<file path="src/rtl/fifo_sync_buffer.sv">
// Single-clock FIFO with arbitrary depth, registered read port, occupancy and threshold flags.
// Define FIFO_STICKY_ERR_EN to make OVERFLOW/UNDERFLOW sticky until ERR_CLR or reset.
module fifo_sync_buffer #(
  parameter int unsigned DATA_WIDTH = 8,
  parameter int unsigned MEM_DEPTH  = 333,
  parameter int unsigned AF_THRESH  = MEM_DEPTH - 2,
  parameter int unsigned AE_THRESH  = 2,
  localparam int unsigned PTR_WIDTH = $clog2(MEM_DEPTH),
  localparam int unsigned CNT_WIDTH = $clog2(MEM_DEPTH + 1)
) (
  input  logic                  CLK,
  input  logic                  RST_N,
  input  logic                  W_EN,
  input  logic [DATA_WIDTH-1:0] I_DATA,
  input  logic                  R_EN,
  input  logic                  ERR_CLR,
  output logic [DATA_WIDTH-1:0] O_DATA,
  output logic                  O_VALID,
  output logic                  FULL,
  output logic                  EMPTY,
  output logic                  ALMOST_FULL,
  output logic                  ALMOST_EMPTY,
  output logic [CNT_WIDTH-1:0]  COUNT,
  output logic                  OVERFLOW,
  output logic                  UNDERFLOW
);

  localparam logic [PTR_WIDTH-1:0] LastPtr = PTR_WIDTH'(MEM_DEPTH - 1);

  logic [DATA_WIDTH-1:0] mem_q [MEM_DEPTH];

  logic [PTR_WIDTH-1:0]  wptr_q, wptr_d;
  logic [PTR_WIDTH-1:0]  rptr_q, rptr_d;
  logic [CNT_WIDTH-1:0]  count_q, count_d;
  logic [DATA_WIDTH-1:0] rdata_q, rdata_d;
  logic                  rvalid_q, rvalid_d;
  logic                  ovf_q, ovf_d;
  logic                  udf_q, udf_d;

  logic full, empty, wr_ok, rd_ok, ovf_ev, udf_ev;

  // Flags decode only the registered count, so no request input reaches an output.
  assign full  = (count_q == CNT_WIDTH'(MEM_DEPTH));
  assign empty = (count_q == '0);

  assign wr_ok  = W_EN & ~full;
  assign rd_ok  = R_EN & ~empty;
  assign ovf_ev = W_EN & full;
  assign udf_ev = R_EN & empty;

  always_comb begin
    wptr_d   = wptr_q;
    rptr_d   = rptr_q;
    count_d  = count_q;
    rdata_d  = rdata_q;
    rvalid_d = rd_ok;

    if (wr_ok) begin
      wptr_d = (wptr_q == LastPtr) ? '0 : wptr_q + PTR_WIDTH'(1);
    end
    if (rd_ok) begin
      rptr_d  = (rptr_q == LastPtr) ? '0 : rptr_q + PTR_WIDTH'(1);
      rdata_d = mem_q[rptr_q];
    end

    unique case ({wr_ok, rd_ok})
      2'b10:   count_d = count_q + CNT_WIDTH'(1);
      2'b01:   count_d = count_q - CNT_WIDTH'(1);
      default: count_d = count_q;
    endcase
  end

`ifdef FIFO_STICKY_ERR_EN
  // A new error in the same cycle as ERR_CLR wins.
  assign ovf_d = ovf_ev | (ovf_q & ~ERR_CLR);
  assign udf_d = udf_ev | (udf_q & ~ERR_CLR);
`else
  logic unused_err_clr;
  assign unused_err_clr = ERR_CLR;
  assign ovf_d = ovf_ev;
  assign udf_d = udf_ev;
`endif

  always_ff @(posedge CLK or negedge RST_N) begin
    if (!RST_N) begin
      wptr_q   <= '0;
      rptr_q   <= '0;
      count_q  <= '0;
      rdata_q  <= '0;
      rvalid_q <= 1'b0;
      ovf_q    <= 1'b0;
      udf_q    <= 1'b0;
    end else begin
      wptr_q   <= wptr_d;
      rptr_q   <= rptr_d;
      count_q  <= count_d;
      rdata_q  <= rdata_d;
      rvalid_q <= rvalid_d;
      ovf_q    <= ovf_d;
      udf_q    <= udf_d;
    end
  end

  // Storage is deliberately left unreset.
  always_ff @(posedge CLK) begin
    if (wr_ok) begin
      mem_q[wptr_q] <= I_DATA;
    end
  end

  assign O_DATA       = rdata_q;
  assign O_VALID      = rvalid_q;
  assign FULL         = full;
  assign EMPTY        = empty;
  assign ALMOST_FULL  = (count_q >= CNT_WIDTH'(AF_THRESH));
  assign ALMOST_EMPTY = (count_q <= CNT_WIDTH'(AE_THRESH));
  assign COUNT        = count_q;
  assign OVERFLOW     = ovf_q;
  assign UNDERFLOW    = udf_q;

endmodule

</file>
<file path="config.mk">
export PLATFORM = ihp-sg13g2
export DESIGN_NAME = fifo_sync_buffer
export DESIGN_NICKNAME = d
export VERILOG_FILES = /design/src/rtl/fifo_sync_buffer.sv
export SDC_FILE = /design/constraint.sdc
export NUM_CORES = 2
export LEC_CHECK = 0
export ABC_AREA = 1
export BUFFER_PORTS_ARGS = -buffer_cell sg13g2_buf_2
export CAP_MARGIN = 20
export CORE_MARGIN = 24
export CORE_UTILIZATION = 45
export CTS_CLUSTER_DIAMETER = 80
export CTS_CLUSTER_SIZE = 8
export DETAILED_ROUTE_END_ITERATION = 10
export SYNTH_ARGS = -nofsm -noshare
export SYNTH_HDL_FRONTEND = slang
export SYNTH_SLANG_ARGS = --single-unit
</file>
<file path="constraint.sdc">
create_clock -name CLK -period 2.5 [get_ports CLK]
set_input_delay 0.125 -clock CLK [delete_from_list [all_inputs] [get_ports CLK]]
set_output_delay 0.125 -clock CLK [all_outputs]
set_load 0.01 [all_outputs]
</file>
Word-level counts from Yosys, hierarchy flattened. Memory sizes are Yosys's and may differ from the RTL's. A register that Yosys moved wholly into a read port is not among the register bits. Index checks and enable logic that the tools add are counted.

Memory bits (writable): 2664. Memories kept: 1. Register bits: 30. Word-level logic and storage cells: 32. Input bits: 13. Output and inout bits: 24.

Multiplexer cells: 5. Bitwise logic cells: 6. Reductions and logical operators: 3. Add/sub/neg operators: 4. Magnitude comparators: 2. Eq/ne operators: 5.

Memories: mem_q (words 333, width 8, read ports 1, clocked after memory_dff 1, wr ports 1, RTL line 30) `logic [DATA_WIDTH-1:0] mem_q [MEM_DEPTH];`.

Operator list (number): 9-bit by 1-bit adder with 9-bit output (second input constant) (3); 9-bit == test (second input constant) (3); 9-bit two-way mux (2); 9-bit case mux with 2 select lines (1); 9-bit greater-or-equal comparator (second input constant) (1); 9-bit by 2-bit <= comparator with 1-bit output (second input constant) (1); 9-bit zero test (1); 9-bit by 1-bit subtractor with 9-bit output (second input constant) (1); 1-bit AND (4); 2-bit by 1-bit == test with 1-bit output (second input constant) (1); 2-bit == test (second input constant) (1); 1-bit two-way mux (2); 1-bit inverter (2); 2-bit nonzero test (1); 1-bit zero test (1).

Logic depth before layout (Yosys ltp).
Word-level depth: 5. Mapped depth: 20. Mapped depth without buffers: 17.

Least setup slack after synthesis. No wires, ideal clock.

Path type: register to register. From: reg count_q[6] (netlist: COUNT[6]). To: reg count_q[8] (netlist: COUNT[8]). Library setup time: 0.127 ns. Buffers on the path: 4. Data required time: 2.373 ns. Path slack: 0.919 ns. Arrival time: 1.454 ns. Clock period less this slack: 1.581 ns. Cell stages (with the launch flop): 17. Path through: dfrbpq_1 > buf_8 > nand2_1 > nor2_2 > nand3_1 > buf_2 > nand2_2 > buf_8 > nand2_2 > buf_16 > xnor2_1 > and2_2 > nand3_1 > a21oi_2 > nand2_2 > o21ai_1 > xnor2_1.

Longest elaborated chain between the ends: 5. Elaborated cells between the ends (all ways): 12. Classes of those cells: 2 x add/sub; 3 x eq/ne; 1 x mux; 4 x bitwise; 2 x reduce/logical.

RTL lines: from (decl) (RTL line 34) `logic [CNT_WIDTH-1:0] count_q, count_d;`; from (signal assigned) (RTL line 96) `count_q <= count_d;`; parallel branches: the longest is 5 deep, another holds 9-bit by 1-bit subtractor with 9-bit output.

Parallel ways; which one is timed is not known. A chain may end at the register's enable or synchronous reset.

==> metrics.txt <==
drt first-iter violations 6705; synth unique cells 39; Worst slew margin 71.7%; r2r startpoint rptr_q[0]; ys flop type dfrbpq_1; Clock Tree Buf Depth 4; row cnt 187; Pre-antenna DRT Iters 6; Tap Count 0; Synth Register Bits 2702; count of final setup violators 0; Worst setup SP type flip-flop; worst-case reg-to-reg path depth 19; total number of vias 104000; DP HPWL 407 mm; vias per cell 6.15; Wirelength per Cell 31.9 um; GR Util All Layers 11.5%; Setup WS post-layout 0.0983 ns; post-place setup slack -0.118 ns; Multi-input gate area 76100 um2; syn_area_per_cell 17.6 um2; grt peak-use layer Metal2; synth cell count leaders nand2_1 (3433), dfrbpq_1 (2702), o21ai_1 (2700); Post-Syn Instances 13000; Max Slew Vio Count 0; Power Dens Cells 494 nW/um2; clock sinks 2702; DIE HEIGHT 760 um; starting density of the core 45.3%; max-fanout violation count 1; vias in the first global route 102000; Tightest Pin Transition 0.710 ns; reg2reg end O_DATA[0]; Worst setup EP type flip-flop; worst hold path class primary input to flip-flop; number of antenna violations at the first check in global routing 15; Metal2 usage 26.9%; Setup Total Neg Slack 0 ns; Tcrit/Tclk final 96.1%; Final Wtd Congestion 0.476; worst reg-to-reg setup slack 0.1 ns; CP Class flip-flop to flip-flop; Sequential cell area 132000 um2; Worst-path clk slew 0.03 ns; critical-path maximum fanout 8; Area contributors post-synth dfrbpq_1 (58%), nand2_1 (11%), o21ai_1 (11%), a22oi_1 (5.2%), buf_4 (3.7%); TritonCTS clock tree done; Syn Std Cell Area 228000 um2; violated checks fanout limit; IO Port Bufs 35; Metal4 Resource Use GR 0.366%; first-pass GRT wire length 781 mm; Area Overhead vs Synth 17.8%; Layout fillers 27500; top cell type's share of synthesized area 58.0%; WL final 537 mm; count leader, synth nand2_1; antenna viol nets, final 0; Metal3 Resource Use GR 19.4%; Die Wd 760 um; fin crit period 2.40 ns; Yosys Warn Count 1; post-route cell area 269000 um2; dominant cell type by area after synthesis dfrbpq_1; max_cap viols 0; # H-tree levels 6; run status finished, violations left; largest net degree at the start of global routing 9; Final Hold Vio Count 0; Data arrival, critical path 2.74 ns; DRC viols 0; DP Area 247000 um2; Hold Path Origin R_EN; WHS Endpoint O_VALID; Hold Crit Depth 3; die area 578000 um2; global route overflow 0; I/O pin count 37; WP data required 2.84 ns; RSZ-0062 raised after global routing true; core area 503000 um2; post-synthesis sequential area ratio 58.0%; Nets 16800; Worst-Skew Late Latency 0.46 ns; Num CTS Buffers 417; Clock Skew 0.0211 ns; P_leak 16100 nW; clk root buf buf_16; share of layout cells above drive strength 1 6.74%; Max Freq 416 MHz; maximum vdd drop 40.8 mV
logic make-up after synthesis:
kind of cell | share of synthesized area, %
other cells | 0.00318
xor+xnor | 0.121
simple gates | 14.5
compound gates | 18.7
buf+inv | 8.64
flops | 58.0
layout make-up:
| cell class | instances | area share, % |
|---|---|---|
| Timing Repair Buffer | 2239 | 7.21 |
| Multi-Input combinational cell | 8728 | 28.3 |
| Clock inverter | 9 | 0.0230 |
| Inverter | 57 | 0.134 |
| Antenna cell | 5 | 0.0101 |
| Clock buffer | 465 | 7.82 |
| Tie cell | 2664 | 7.20 |
| Sequential cell | 2702 | 49.3 |
layout by cell type (no fill, tap or decap), types with 11 or more instances in the layout:
master       n
a21o_1     139
a21oi_1    412
a221oi_1    53
a22oi_1   1087
and2_1      12
and3_1      15
and3_2      12
buf_1     1645
buf_16     466
buf_2      394
buf_4      102
buf_8       91
dfrbpq_1  2702
inv_1       48
inv_2       14
nand2_1   3427
nand2_2     21
nand2b_1    21
nand3_1    447
nand4_1     80
nor2_1     104
nor2_2      11
nor2b_1     41
nor3_1      90
o21ai_1   2700
tiehi     2664
xnor2_1     18
state kept, by name, indices dropped and copies added, names as in the netlist:
name       cells
mem_q       2664
COUNT          9
rptr_q         9
wptr_q         9
O_DATA         8
OVERFLOW       1
O_VALID        1
UNDERFLOW      1
critical path: stages (launching register included):
cell      delay, ns
dfrbpq_1       0.23
inv_2          0.07
nor2_2         0.06
buf_8          0.12
buf_8          0.11
buf_8          0.09
buf_4          0.11
buf_1          0.11
buf_2          0.14
a21oi_1        0.09
nand4_1        0.21
nand3_1        0.11
buf_4          0.11
a21oi_1        0.06
o21ai_1        0.10
nand3_1        0.26
nor2_1         0.10
nor2_1         0.07
nor2b_1        0.06
nor2_1         0.04
stage by stage:
stage               hold WS [ns]  total power, W  utilization [%]  cells
finish                     0.236           0.133             53.4  16900
global route              0.0379           0.137             53.4  16900
CTS                       0.0306           0.132             53.4  16900
detailed placement         0.279          0.0922             49.1  16400
global placement           0.275          0.0918             49.1  16400
floorplan                  0.214          0.0832                -  15700
metal layers:
layer | vias up | wire length, um
Metal5 | - | 835
Metal2 | 48600 | 263000
Metal3 | 3014 | 247000
Metal1 | 52000 | -
Metal4 | 60 | 27400
worst max-delay path by stage:
stage                     slack [ns]      start         to  depth (start not counted)
after global placement          0.04  rptr_q[1]  O_DATA[7]                         18
final                            0.1  rptr_q[0]  O_DATA[0]                         19
after global routing            -0.1  rptr_q[0]  O_DATA[0]                         19
after floorplan                 0.92   COUNT[6]   COUNT[8]                         16
after detailed placement       -0.12  rptr_q[0]  O_DATA[0]                         19
after CTS                      0.006  rptr_q[0]  O_DATA[0]                         19
power breakdown:
| group | total [W] | internal (W) | switching, W |
|---|---|---|---|
| Clock | 0.0406 | 0.0269 | 0.0137 |
| Combinational | 0.0207 | 0.00657 | 0.0141 |
| Sequential | 0.0715 | 0.0688 | 0.00269 |
what timing repair did:
action,CTS,global route
gates resized for setup,2,32
hold buffers,6,0
setup endpoints to repair,7,243
setup buffers,0,3
endpoints found under the hold margin,16,0
pin swaps,2,7
No activity file was read; power rests on OpenSTA's default activity.
